<file path="src/rtl/core_pkg.sv">
// Shared types and default widths for the fetch-stage control blocks.
// Provides the sequencer state encoding and the program-counter type.
// Imported by pc_sequencer and its return-address stack.
package core_pkg;

  localparam int PC_W  = 12;
  localparam int PTR_W = 5;

  typedef enum logic [1:0] {
    IDLE   = 2'd0,
    RUN    = 2'd1,
    HALTED = 2'd2
  } seq_state_t;

  typedef logic [PC_W-1:0] pc_t;

endpackage

</file>
<file path="src/rtl/pc_sequencer_ret_stack.sv">
// ret_stack: LIFO of return addresses for call/return.
// Latency: push/pop take effect on the clock edge; o_top is the current top, combinational.
// Ports: i_clr empties the stack; i_push/i_pop (never both in one cycle) with o_full/o_empty.
//        Push when full and pop when empty are ignored; the caller flags the error.
module ret_stack #(
  parameter int DEPTH = 4,
  parameter int W     = 12
) (
  input  logic         i_clk,
  input  logic         i_rst_n,
  input  logic         i_clr,
  input  logic         i_push,
  input  logic         i_pop,
  input  logic [W-1:0] i_dat,
  output logic [W-1:0] o_top,
  output logic         o_full,
  output logic         o_empty
);

  localparam int AW = $clog2(DEPTH);
  localparam int CW = AW + 1;

  logic [CW-1:0] r_cnt;
  logic [W-1:0]  r_mem [DEPTH];
  logic [AW-1:0] w_wr_idx;
  logic [AW-1:0] w_top_idx;

  assign w_wr_idx  = r_cnt[AW-1:0];
  // When full the low bits wrap to 0, so subtracting one still lands on DEPTH-1.
  assign w_top_idx = w_wr_idx - AW'(1);
  assign o_full    = (r_cnt == CW'(DEPTH));
  assign o_empty   = (r_cnt == '0);
  assign o_top     = r_mem[w_top_idx];

  always_ff @(posedge i_clk or negedge i_rst_n) begin
    if (!i_rst_n) begin
      r_cnt <= '0;
    end else if (i_clr) begin
      r_cnt <= '0;
    end else if (i_push && !o_full) begin
      r_cnt <= r_cnt + CW'(1);
    end else if (i_pop && !o_empty) begin
      r_cnt <= r_cnt - CW'(1);
    end
  end

  // Storage needs no reset: entries are only read below the count.
  always_ff @(posedge i_clk) begin
    if (i_push && !o_full && !i_clr) begin
      r_mem[w_wr_idx] <= i_dat;
    end
  end

endmodule

</file>
<file path="src/rtl/pc_sequencer.sv">
// pc_sequencer: program counter and control-flow sequencer for instruction fetch.
// Latency: PC is registered; a jump target seen in cycle N is on PC after the next edge.
// Ports: Start/Stall/Halt and Branch/Cond/Call/Ret strobes from the decoder; Jptr out to the
//        external jump table, Jump back from it; PC/Busy/Done/Stack_err registered outputs.
//        Stall freezes every piece of state; strobes during a stall are dropped.
module pc_sequencer #(
  parameter int PC_W     = core_pkg::PC_W,
  parameter int PTR_W    = core_pkg::PTR_W,
  parameter int RS_DEPTH = 4
) (
  input  logic             Clk,
  input  logic             Reset_n,
  input  logic             Start,
  input  logic             Stall,
  input  logic [PTR_W-1:0] Br_ptr,
  input  logic             Branch,
  input  logic             Cond,
  input  logic             Call,
  input  logic             Ret,
  input  logic             Halt,
  output logic [PTR_W-1:0] Jptr,
  input  logic [PC_W-1:0]  Jump,
  output logic [PC_W-1:0]  PC,
  output logic             Busy,
  output logic             Done,
  output logic             Stack_err
);

  import core_pkg::*;

  seq_state_t      r_state;
  seq_state_t      w_state_nxt;
  logic [PC_W-1:0] r_pc;
  logic [PC_W-1:0] w_pc_nxt;
  logic [PC_W-1:0] w_pc_inc;
  logic            r_err;
  logic            w_err_nxt;
  logic            w_push;
  logic            w_pop;
  logic            w_clr;
  logic [PC_W-1:0] w_top;
  logic            w_full;
  logic            w_empty;

  // Natural-width add: wraps modulo 2^PC_W, for both the next PC and the pushed return address.
  assign w_pc_inc = r_pc + PC_W'(1);

  assign Jptr      = Br_ptr;
  assign PC        = r_pc;
  assign Busy      = (r_state == RUN);
  assign Done      = (r_state == HALTED);
  assign Stack_err = r_err;

  ret_stack #(
    .DEPTH (RS_DEPTH),
    .W     (PC_W)
  ) u_ret_stack (
    .i_clk   (Clk),
    .i_rst_n (Reset_n),
    .i_clr   (w_clr),
    .i_push  (w_push),
    .i_pop   (w_pop),
    .i_dat   (w_pc_inc),
    .o_top   (w_top),
    .o_full  (w_full),
    .o_empty (w_empty)
  );

  always_ff @(posedge Clk or negedge Reset_n) begin
    if (!Reset_n) begin
      r_state <= IDLE;
      r_pc    <= '0;
      r_err   <= 1'b0;
    end else begin
      r_state <= w_state_nxt;
      r_pc    <= w_pc_nxt;
      r_err   <= w_err_nxt;
    end
  end

  always_comb begin
    w_state_nxt = r_state;
    w_pc_nxt    = r_pc;
    w_err_nxt   = r_err;
    w_push      = 1'b0;
    w_pop       = 1'b0;
    w_clr       = 1'b0;
    if (!Stall) begin
      unique case (r_state)
        IDLE: begin
          w_pc_nxt = '0;
          if (Start) begin
            w_state_nxt = RUN;
          end
        end
        RUN: begin
          // Strobe priority: halt, return, call, taken branch, sequential.
          if (Halt) begin
            w_state_nxt = HALTED;
          end else if (Ret) begin
            if (!w_empty) begin
              w_pop    = 1'b1;
              w_pc_nxt = w_top;
            end else begin
              w_pc_nxt  = w_pc_inc;
              w_err_nxt = 1'b1;
            end
          end else if (Call) begin
            // On overflow the return address is lost but the jump still happens.
            if (!w_full) begin
              w_push = 1'b1;
            end else begin
              w_err_nxt = 1'b1;
            end
            w_pc_nxt = Jump;
          end else if (Branch && Cond) begin
            w_pc_nxt = Jump;
          end else begin
            w_pc_nxt = w_pc_inc;
          end
        end
        HALTED: begin
          if (Start) begin
            w_state_nxt = RUN;
            w_pc_nxt    = '0;
            w_clr       = 1'b1;
            w_err_nxt   = 1'b0;
          end
        end
        default: begin
          w_state_nxt = IDLE;
          w_pc_nxt    = '0;
        end
      endcase
    end
  end

endmodule
</file>
<file path="config.mk">
export PLATFORM = ihp-sg13g2
export DESIGN_NAME = pc_sequencer
export DESIGN_NICKNAME = d
export VERILOG_FILES = /design/src/rtl/core_pkg.sv /design/src/rtl/pc_sequencer_ret_stack.sv /design/src/rtl/pc_sequencer.sv
export SDC_FILE = /design/constraint.sdc
export NUM_CORES = 1
export LEC_CHECK = 0
export BUFFER_PORTS_ARGS = -buffer_cell sg13g2_buf_4
export CAP_MARGIN = 0
export CORE_MARGIN = 24
export CORE_UTILIZATION = 58
export DETAILED_ROUTE_END_ITERATION = 6
export PLACE_DENSITY = 0.86
export SYNTH_ARGS = -nofsm -noshare
export SYNTH_HDL_FRONTEND = slang
export SYNTH_SLANG_ARGS = --single-unit
</file>
<file path="constraint.sdc">
create_clock -name Clk -period 1.65 [get_ports Clk]
set_clock_uncertainty 0.05 [all_clocks]
set_input_delay 0.33 -clock Clk [delete_from_list [all_inputs] [get_ports Clk]]
set_output_delay 0.33 -clock Clk [all_outputs]
set_load 0.01 [all_outputs]
</file>
After elaboration in Yosys (flattened, before gate mapping)
Memory sizes are Yosys's and may differ from the RTL's.
Cells that the tools add are included.
W data, S select, Z words.
{ "totals": {"n_memories": 1, "regBits": 18, "wordCells": 71, "in_bits": 26, "mem_bits_rw": 48} }
{ "op_classes": {"n_bitwise": 1, "mux": 36, "eq_ne": 10, "n_addsub": 4, "n_reduce_logical": 15} }
{ "memory_table": {"columns": ["memory", "words", "width", "rd", "rd_ports_with_merged_regs", "wr", "line_no", "rtl"], "rows": [
  ["u_ret_stack.r_mem", 4, 12, 1, 0, 1, "pc_sequencer_ret_stack.sv:24", "logic [W-1:0] r_mem [DEPTH];"]
]} }
{ "ops": {"columns": ["cell", "n"], "rows": [
  ["$mux W12", 6],
  ["$pmux W12 S2", 1],
  ["$mux W1", 22],
  ["$add A12 B1 Y12 const B", 1],
  ["$mux W3", 3],
  ["$reduce_and A7 Y1", 1],
  ["$ne A2 B2 Y1 const B", 3],
  ["$ne A3 B2 Y1 const B", 2],
  ["$reduce_and A3 Y1", 2],
  ["$logic_and A1 B1 Y1", 4],
  ["$mux W2", 2],
  ["$pmux W2 S2", 1],
  ["$add A3 B1 Y3 const B", 1],
  ["$eq A3 B3 Y1 const B", 1],
  ["$logic_not A1 Y1", 3],
  ["$logic_not A3 Y1", 1],
  ["$ne A3 B3 Y1 const B", 1],
  ["$reduce_bool A3 Y1", 1],
  ["$sub A3 B1 Y3 const B", 1],
  ["$eq A2 B1 Y1 const B", 1],
  ["$eq A2 B2 Y1 const B", 1],
  ["$logic_not A2 Y1", 1],
  ["$ne A2 B1 Y1 const B", 1],
  ["$pmux W1 S2", 1],
  ["other kinds (4)", 4]
]} }

Longest topological paths before layout
Gate-level depths: netlist of the first run.
{ "depth": {"ltp_word": 11, "ltp_mapped": 9} }

Modules after synthesis
A second synthesis of the first run with hierarchy kept.
{ "unflattened": {"hier_cells": 333, "hier_area_um2": 6578.4} }
{ "modules_own_cells": {"columns": ["module", "area_per_inst_um2", "n_inst", "seq_area_each_um2", "cells_each"], "rows": [
  ["ret_stack", 4202.2, 1, 2498.4, 145],
  ["pc_sequencer", 2376.3, 1, 734.8, 188]
]} }

Least setup slack after synthesis of the first run
No wires, ideal clock.
{ "synth_path": {"path_kind": "flip-flop to flip-flop", "startpoint": "reg r_state[1]", "endpoint": "mem u_ret_stack.r_mem[1][10]", "arrival_ns": 1.025, "required_ns": 1.477, "path_buffers": 2, "path_stages_with_launch": 8, "synth_period_minus_slack_ns": 1.199, "setup_ns": 0.123, "slack_ns": 0.451, "path_cell_list": "dfrbpq_1 -> nand2b_2 -> inv_4 -> and4_1 -> buf_8 -> and3_1 -> buf_8 -> mux2_2"} }
{ "synth_via": {"elab_chain_cells": 7} }
{ "synth_lines": {"columns": ["element", "line_no", "rtl"], "rows": [
  ["from (decl)", "pc_sequencer.sv:31", "seq_state_t r_state;"],
  ["from (signal assigned)", "pc_sequencer.sv:75", "r_state <= w_state_nxt;"],
  ["$eq A2 B1 Y1", null, null],
  ["named net Busy", "pc_sequencer.sv:24", "output logic Busy,"],
  ["$mux W1", "pc_sequencer.sv:89", "unique case (r_state)"],
  ["$mux W1", "pc_sequencer.sv:88", "if (!Stall) begin"],
  ["$logic_and A1 B1 Y1 (2 in series)", "pc_sequencer_ret_stack.sv:49", "if (i_push && !o_full && !i_clr) begin"],
  ["$mux W1", "pc_sequencer_ret_stack.sv:49", null],
  ["$mux W1 (implied by the code)", "pc_sequencer_ret_stack.sv:50", "r_mem[w_wr_idx] <= i_dat;"],
  ["to (decl)", "pc_sequencer_ret_stack.sv:24", null]
]} }
The timed path passes the listed nets, and every way through them passes these cells.

Final worst setup path of the first run
{ "layout_path": {"startpoint": "reg r_state[0]", "endpoint": "mem u_ret_stack.r_mem[1][9]"} }
{ "layout_via": {"elab_chain_cells": 7} }
{ "layout_lines": {"columns": ["element", "line_no"], "rows": [
  ["$eq A2 B1 Y1 / $eq A2 B2 Y1 (equally long branches)", "pc_sequencer.sv:89"],
  ["$mux W1", "pc_sequencer.sv:89"],
  ["$mux W1", "pc_sequencer.sv:88"],
  ["$logic_and A1 B1 Y1 / $logic_not A1 Y1 (equally long branches)", "pc_sequencer_ret_stack.sv:49"],
  ["$logic_and A1 B1 Y1 (*)", "pc_sequencer_ret_stack.sv:49"],
  ["$mux W1 (*)", "pc_sequencer_ret_stack.sv:49"],
  ["$mux W1 (implied by the code) (*)", "pc_sequencer_ret_stack.sv:50"]
]} }
Mark *: on every way between the ends. The rest lies on a longest branch, timed or not.

==> results of run 1 <==
-- layer usage --
| metal | wire (um) | track usage (%) | share of wire, % |
|---|---|---|---|
| Metal5 | 0 | 0 | 0 |
| Metal4 | 835 | 0.252 | 6.5 |
| Metal3 | 5670 | 11.6 | 44 |
| Metal2 | 6360 | 19.5 | 49 |
-- synth_stat cells --
cell type / count
and4_1: 3
buf_4: 1
nand3_1: 8
nor4_1: 2
nand2b_2: 1
dfrbpq_1: 66
inv_4: 1
tiehi: 1
nor3_1: 4
nand2_2: 2
o21ai_1: 37
nor2_1: 29
nand2b_1: 3
and3_1: 3
mux2_1: 11
a22oi_1: 12
xnor2_1: 8
and2_1: 3
a221oi_1: 4
or4_2: 1
mux4_1: 12
mux2_2: 3
a21oi_1: 29
buf_1: 9
nand2_1: 26
xor2_1: 5
a21o_1: 5
inv_1: 9
buf_8: 9
buf_16: 2
nand4_1: 6
or3_1: 1
nand3b_1: 2
nor2b_1: 3
buf_2: 6
-- through the flow --
stage	utilization, %	std cells	hold WS, ps	power [mW]	instance area, um2
6_report	70.6	448	137	4.89	7510
5_1_grt	70.6	448	104	5.05	7510
4_1_cts	70.6	448	126	4.88	7510
3_5_place_dp	66.2	417	228	3.65	7040
3_3_place_gp	66.2	417	221	3.60	7040
2_1_floorplan	-	374	212	3.40	6680
-- registers in the layout, indices dropped and copies added (netlist names) --
name,flops
u_ret_stack.r_mem,48
PC,12
u_ret_stack.r_cnt,3
r_state,2
Stack_err,1
-- how the worst max path moves through the flow --
stage / start / end / slack, ps / cells after the start
2_1_floorplan: r_state[1] / u_ret_stack.r_mem[1][10] / 450 / 7
3_3_place_gp: Stall / u_ret_stack.r_mem[1][9] / 120 / 7
3_5_place_dp: Stall / u_ret_stack.r_mem[1][6] / 80 / 7
4_1_cts: r_state[0] / u_ret_stack.r_mem[1][9] / 110 / 7
5_1_grt: r_state[1] / u_ret_stack.r_mem[1][9] / 40 / 7
6_report: r_state[0] / u_ret_stack.r_mem[1][9] / 100 / 7
-- report_power, final --
part | internal, mW | switching [mW] | total [mW]
Clock | 0.755 | 0.469 | 1.22
Sequential | 2.54 | 0.147 | 2.69
Combinational | 0.545 | 0.430 | 0.975
Total | 3.84 | 1.05 | 4.89
-- area by class of cell --
class	instances	area [um2]	share of cell area (%)
inverter	10	59.9	0.798
clock buffer	17	392	5.22
tie	48	348	4.64
timing repair buffer	70	791	10.5
clock inverter	14	76.2	1.02
multi-input combinational	223	2610	34.7
sequential	66	3230	43.1
-- logic make-up (layout without fill, tap and decap cells) --
| kind of cell | count (synthesis) | in the layout | synth area share (%) |
|---|---|---|---|
| multiplexers | 26 | 26 | 11.3 |
| other | 1 | 48 | 0.114 |
| flip-flops | 66 | 66 | 51.0 |
| AO/OA/AOI/OAI | 87 | 87 | 13.4 |
| buffers and inverters | 37 | 111 | 7.84 |
| XOR/XNOR | 13 | 13 | 2.98 |
| AND/OR/NAND/NOR | 97 | 97 | 13.4 |
==> flow_metrics.tcl, run 1 <==
set metrics [dict create \
    tightest_slew_ps 349 \
    ant_nets 0 \
    worst_ir_drop_vdd_uv 3370 \
    clock_path_buffers 2 \
    reg2reg_slack_ps 100 \
    n_fill_cell 455 \
    min_period_over_period_pct 93.7 \
    ys_seq_area_share_pct 51.0 \
    wl_per_cell_um 28.7 \
    setup_tns_ps 0 \
    drt_iter0_markers 237 \
    diodes 0 \
    drc 0 \
    drt-vias-per-instance 6.57 \
    crit_arrival_ps 1690 \
    cap_violations 0 \
    dieArea_um2 23300 \
    cp.required_ps 1800 \
    critical-path-max-stage-delay_ps 300 \
    status "complete, but fails checks" \
    worstHoldStart "Stall" \
    fmax_mhz 647 \
    path_max_fanout 8 \
    cts_setup_buffers 0 \
    grt_max_degree 17 \
    grt_antenna_before_repair 0 \
    hold_path_end "r_state[1]" \
    p_per_area_nw_per_um2 651 \
    synthDistinctLibCells 35 \
    cp.buffers_inverters 2 \
    tritoncts "done" \
    core_um2 10600 \
    violations "fanout limit" \
    relSlewSlack_pct 86.1 \
    hp-class "primary input to register" \
    finalHoldViolCount 0 \
    vias 2944 \
    setup_slack_ps 104 \
    grt_pass1_vias 2894 \
    ys_seq_elements 66 \
    yosysWarnings 1 \
    cts_buffers 17 \
    crit_path_cell_trace "nand2b_2, inv_4, and4_1, and3_1, buf_1, nor2_1, a21oi_1" \
    synth_cells 327 \
    die_x_um 153 \
    rows 27 \
    tap_cells 0 \
    clk_latency_ps 330 \
    crit_slowest_cell "and3_1" \
    cts_resized 0 \
    drive_gt1_share_pct 15.0 \
    path_class "register to register" \
    grt-ovfl-total 0 \
    track_usage_pct 7.60 \
    whs_path_depth 2 \
    setup_viol 0 \
    rsz0062_at_grt "no" \
    htree_levels 4 \
    place.gp.congestion 0.535 \
    place_ws_ps 78.9 \
    port_buffers 35 \
    dp_hpwl_um 9850 \
    synth_top_area_share_pct 51.0 \
    drv_slew 0 \
    dr.pass1.iters 5 \
    synth_area_per_cell_um2 19.4 \
    endpoint_kind "register" \
    layout_commonest_cell "dfrbpq_1" \
    r2r_cells 7 \
    power_leakage_nw 249 \
    area_growth_pct 18.3 \
    period_minus_slack_ps 1550 \
    worst_r2r_endpoint "u_ret_stack.r_mem[1][9]" \
    routed_wl_um 12900 \
    r2r_start "r_state[0]" \
    final_cell_mix "66 x dfrbpq_1, 48 x tiehi, 39 x buf_4" \
    grt_first_pass_wirelength_um 19900 \
    num-nets-final 462 \
    cp-start-kind "register" \
    synth_top_cell_by_area "dfrbpq_1" \
    synth.top_cells.by_area "dfrbpq_1 51%, mux4_1 7.2%, o21ai_1 5.3%" \
    drv_fanout 1 \
    pin_count 46 \
    die_h_um 153 \
    hold_buffers 0 \
    syn_area_um2 6340 \
    cts.sinks 66 \
    ctsRootBufferMaster "buf_4" \
    path_clk_slew_ps 30 \
    start_util_pct 59.7 \
    path_delay_family "simple AND/OR/NAND/NOR gates" \
]
Power figures use the tool's default switching activity.
==> run 2: changes to the inputs <==
--- a/config.mk
+++ b/config.mk
@@ -7,6 +7,7 @@
 export LEC_CHECK = 0
 export BUFFER_PORTS_ARGS = -buffer_cell sg13g2_buf_4
 export CAP_MARGIN = 0
+export CORE_ASPECT_RATIO = 1.4
 export CORE_MARGIN = 24
 export CORE_UTILIZATION = 58
 export DETAILED_ROUTE_END_ITERATION = 6
==> constraint.sdc (replaced) <==
create_clock -name Clk -period 1.65 [get_ports Clk]
set_clock_uncertainty 0.05 [all_clocks]
set_input_delay 0.165 -clock Clk [delete_from_list [all_inputs] [get_ports Clk]]
set_output_delay 0.165 -clock Clk [all_outputs]
set_load 0.01 [all_outputs]
==> flow_metrics.tcl, run 2 (synthesis gave the netlist of run 1 again) <==
set metrics [dict create \
    n_fill_cell 455 \
    critical-path-max-stage-delay_ps 290 \
    setup_viol 0 \
    crit_arrival_ps 1680 \
    tightest_slew_ps 383 \
    vias 2889 \
    cap_violations 0 \
    stdcell_area_um2 7510 \
    min_period_over_period_pct 92.5 \
    violations "fanout limit" \
    tritoncts "done" \
    drc 0 \
    hp-class "primary input to register" \
    ctsRootBufferMaster "buf_4" \
    multiInputGateArea_um2 2610 \
    die_x_um 136 \
    largest_reg_flops 48 \
    pin_count 46 \
    grt_first_pass_wirelength_um 19300 \
    fmax_mhz 655 \
    power_leakage_nw 251 \
    r2r_start "r_state[1]" \
    port_buffers 35 \
    htree_levels 4 \
    worstHoldStart "Jump[10]" \
    rows 32 \
    worst_ir_drop_vdd_uv 5010 \
    hold_buffers 3 \
    drt-vias-per-instance 6.45 \
    p_per_area_nw_per_um2 647 \
    clock_path_buffers 2 \
    diodes 0 \
    top_register "u_ret_stack.r_mem" \
    endpoint_kind "register" \
    worst_r2r_endpoint "u_ret_stack.r_mem[1][7]" \
    reg2reg_slack_ps 120 \
    place.gp.congestion 0.490 \
    hold_path_end "PC[10]" \
    metal2_length_um 6490 \
    drt_iter0_markers 292 \
    ant_nets 0 \
    crit_path_cell_trace "nand2b_2, inv_4, and4_1, and3_1, buf_1, nor2_1, a21oi_1" \
    grt_pass1_vias 2856 \
    core_um2 10700 \
    cts_buffers 17 \
    cts_resized 0 \
    finalHoldViolCount 0 \
    die_h_um 172 \
    final_cell_mix "66 x dfrbpq_1, 48 x tiehi, 37 x o21ai_1, 37 x buf_4, 30 x buf_1" \
    relSlewSlack_pct 84.7 \
    path_class "register to register" \
    dieArea_um2 23400 \
    path_max_fanout 8 \
    regArea_um2 3230 \
    setup_tns_ps 0 \
    total_power_mw 4.86 \
    cts.sinks 66 \
    cts_setup_buffers 0 \
    rsz0062_at_grt "no" \
    cp-start-kind "register" \
    dp_hpwl_um 9300 \
    status "complete, but fails checks" \
    routed_wl_um 12200 \
    period_minus_slack_ps 1530 \
    final_util_pct 70.3 \
    grt-ovfl-total 0 \
    drv_fanout 1 \
    start_util_pct 59.4 \
    drive_gt1_share_pct 13.8 \
    clk_latency_ps 340 \
    area_growth_pct 18.4 \
    wl_metal4_um 1050 \
    tap_cells 0 \
    grt_antenna_before_repair 0 \
    path_clk_slew_ps 30 \
    whs_path_depth 3 \
    crit_slowest_cell "and3_1" \
    layout_commonest_cell "dfrbpq_1" \
    dr.pass1.iters 4 \
    wl_per_cell_um 27.3 \
    grt_max_degree 17 \
    num-nets-final 462 \
    cp.required_ps 1800 \
    drv_slew 0 \
    place_area_um2 7000 \
    r2r_cells 7 \
    track_usage_pct 7.63 \
    routed-wl-metal3_um 4700 \
]
[run 2: cell types whose count changed in the layout (fill, tap and decap cells not counted), sizes merged]
| cell | delta |
|---|---|
| buf | -3 |
| dlygate4sd3 | +3 |
[run 2: worst max path at each step]
stage	start	to	slack, ps	depth (start not counted)
2_1_floorplan	r_state[1]	u_ret_stack.r_mem[1][10]	450	7
3_3_place_gp	PC[1]	u_ret_stack.r_mem[2][11]	230	4
3_5_place_dp	r_state[1]	u_ret_stack.r_mem[2][3]	200	8
4_1_cts	r_state[1]	u_ret_stack.r_mem[1][7]	160	7
5_1_grt	r_state[0]	u_ret_stack.r_mem[1][7]	30	7
6_report	r_state[1]	u_ret_stack.r_mem[1][7]	120	7
[run 2: through the flow]
| step | worst slack (ps) | instances | hold slack, ps |
|---|---|---|---|
| global route | 30.2 | 448 | 30.2 |
| finish | 123 | 448 | 38.3 |
| floorplan | 451 | 374 | 195 |
| global placement | 228 | 414 | 221 |
| detailed placement | 196 | 414 | 228 |
| CTS | 159 | 448 | 32.2 |
[run 2: cell type report]
| class | instances | area share, % |
|---|---|---|
| multi-input combinational | 223 | 34.7 |
| clock inverter | 14 | 1.01 |
| timing repair buffer | 70 | 10.6 |
| tie | 48 | 4.64 |
| inverter | 10 | 0.797 |
| sequential | 66 | 43.0 |
| clock buffer | 17 | 5.22 |
[run 2: layer usage]
layer	global-route usage, %	part of all wire (%)	up-vias
Metal1	-	-	1419
Metal5	0	0.025	-
Metal2	21.1	53	1320
Metal4	0.457	8.6	2
Metal3	10.3	38	148
[run 2: worst max-delay path, delay by kind of cell, from the launching register on]
kind                   cells  cell delay (ps)
AOI/OAI and AO/OA          1               90
buffers and inverters      2              260
and+or+nand+nor            4              790
DFF                        1              210
[run 2: power by group]
| group | switching (mW) | total (mW) | internal (mW) |
|---|---|---|---|
| registers | 0.147 | 2.69 | 2.54 |
| logic | 0.406 | 0.951 | 0.545 |
| clock network | 0.465 | 1.22 | 0.756 |
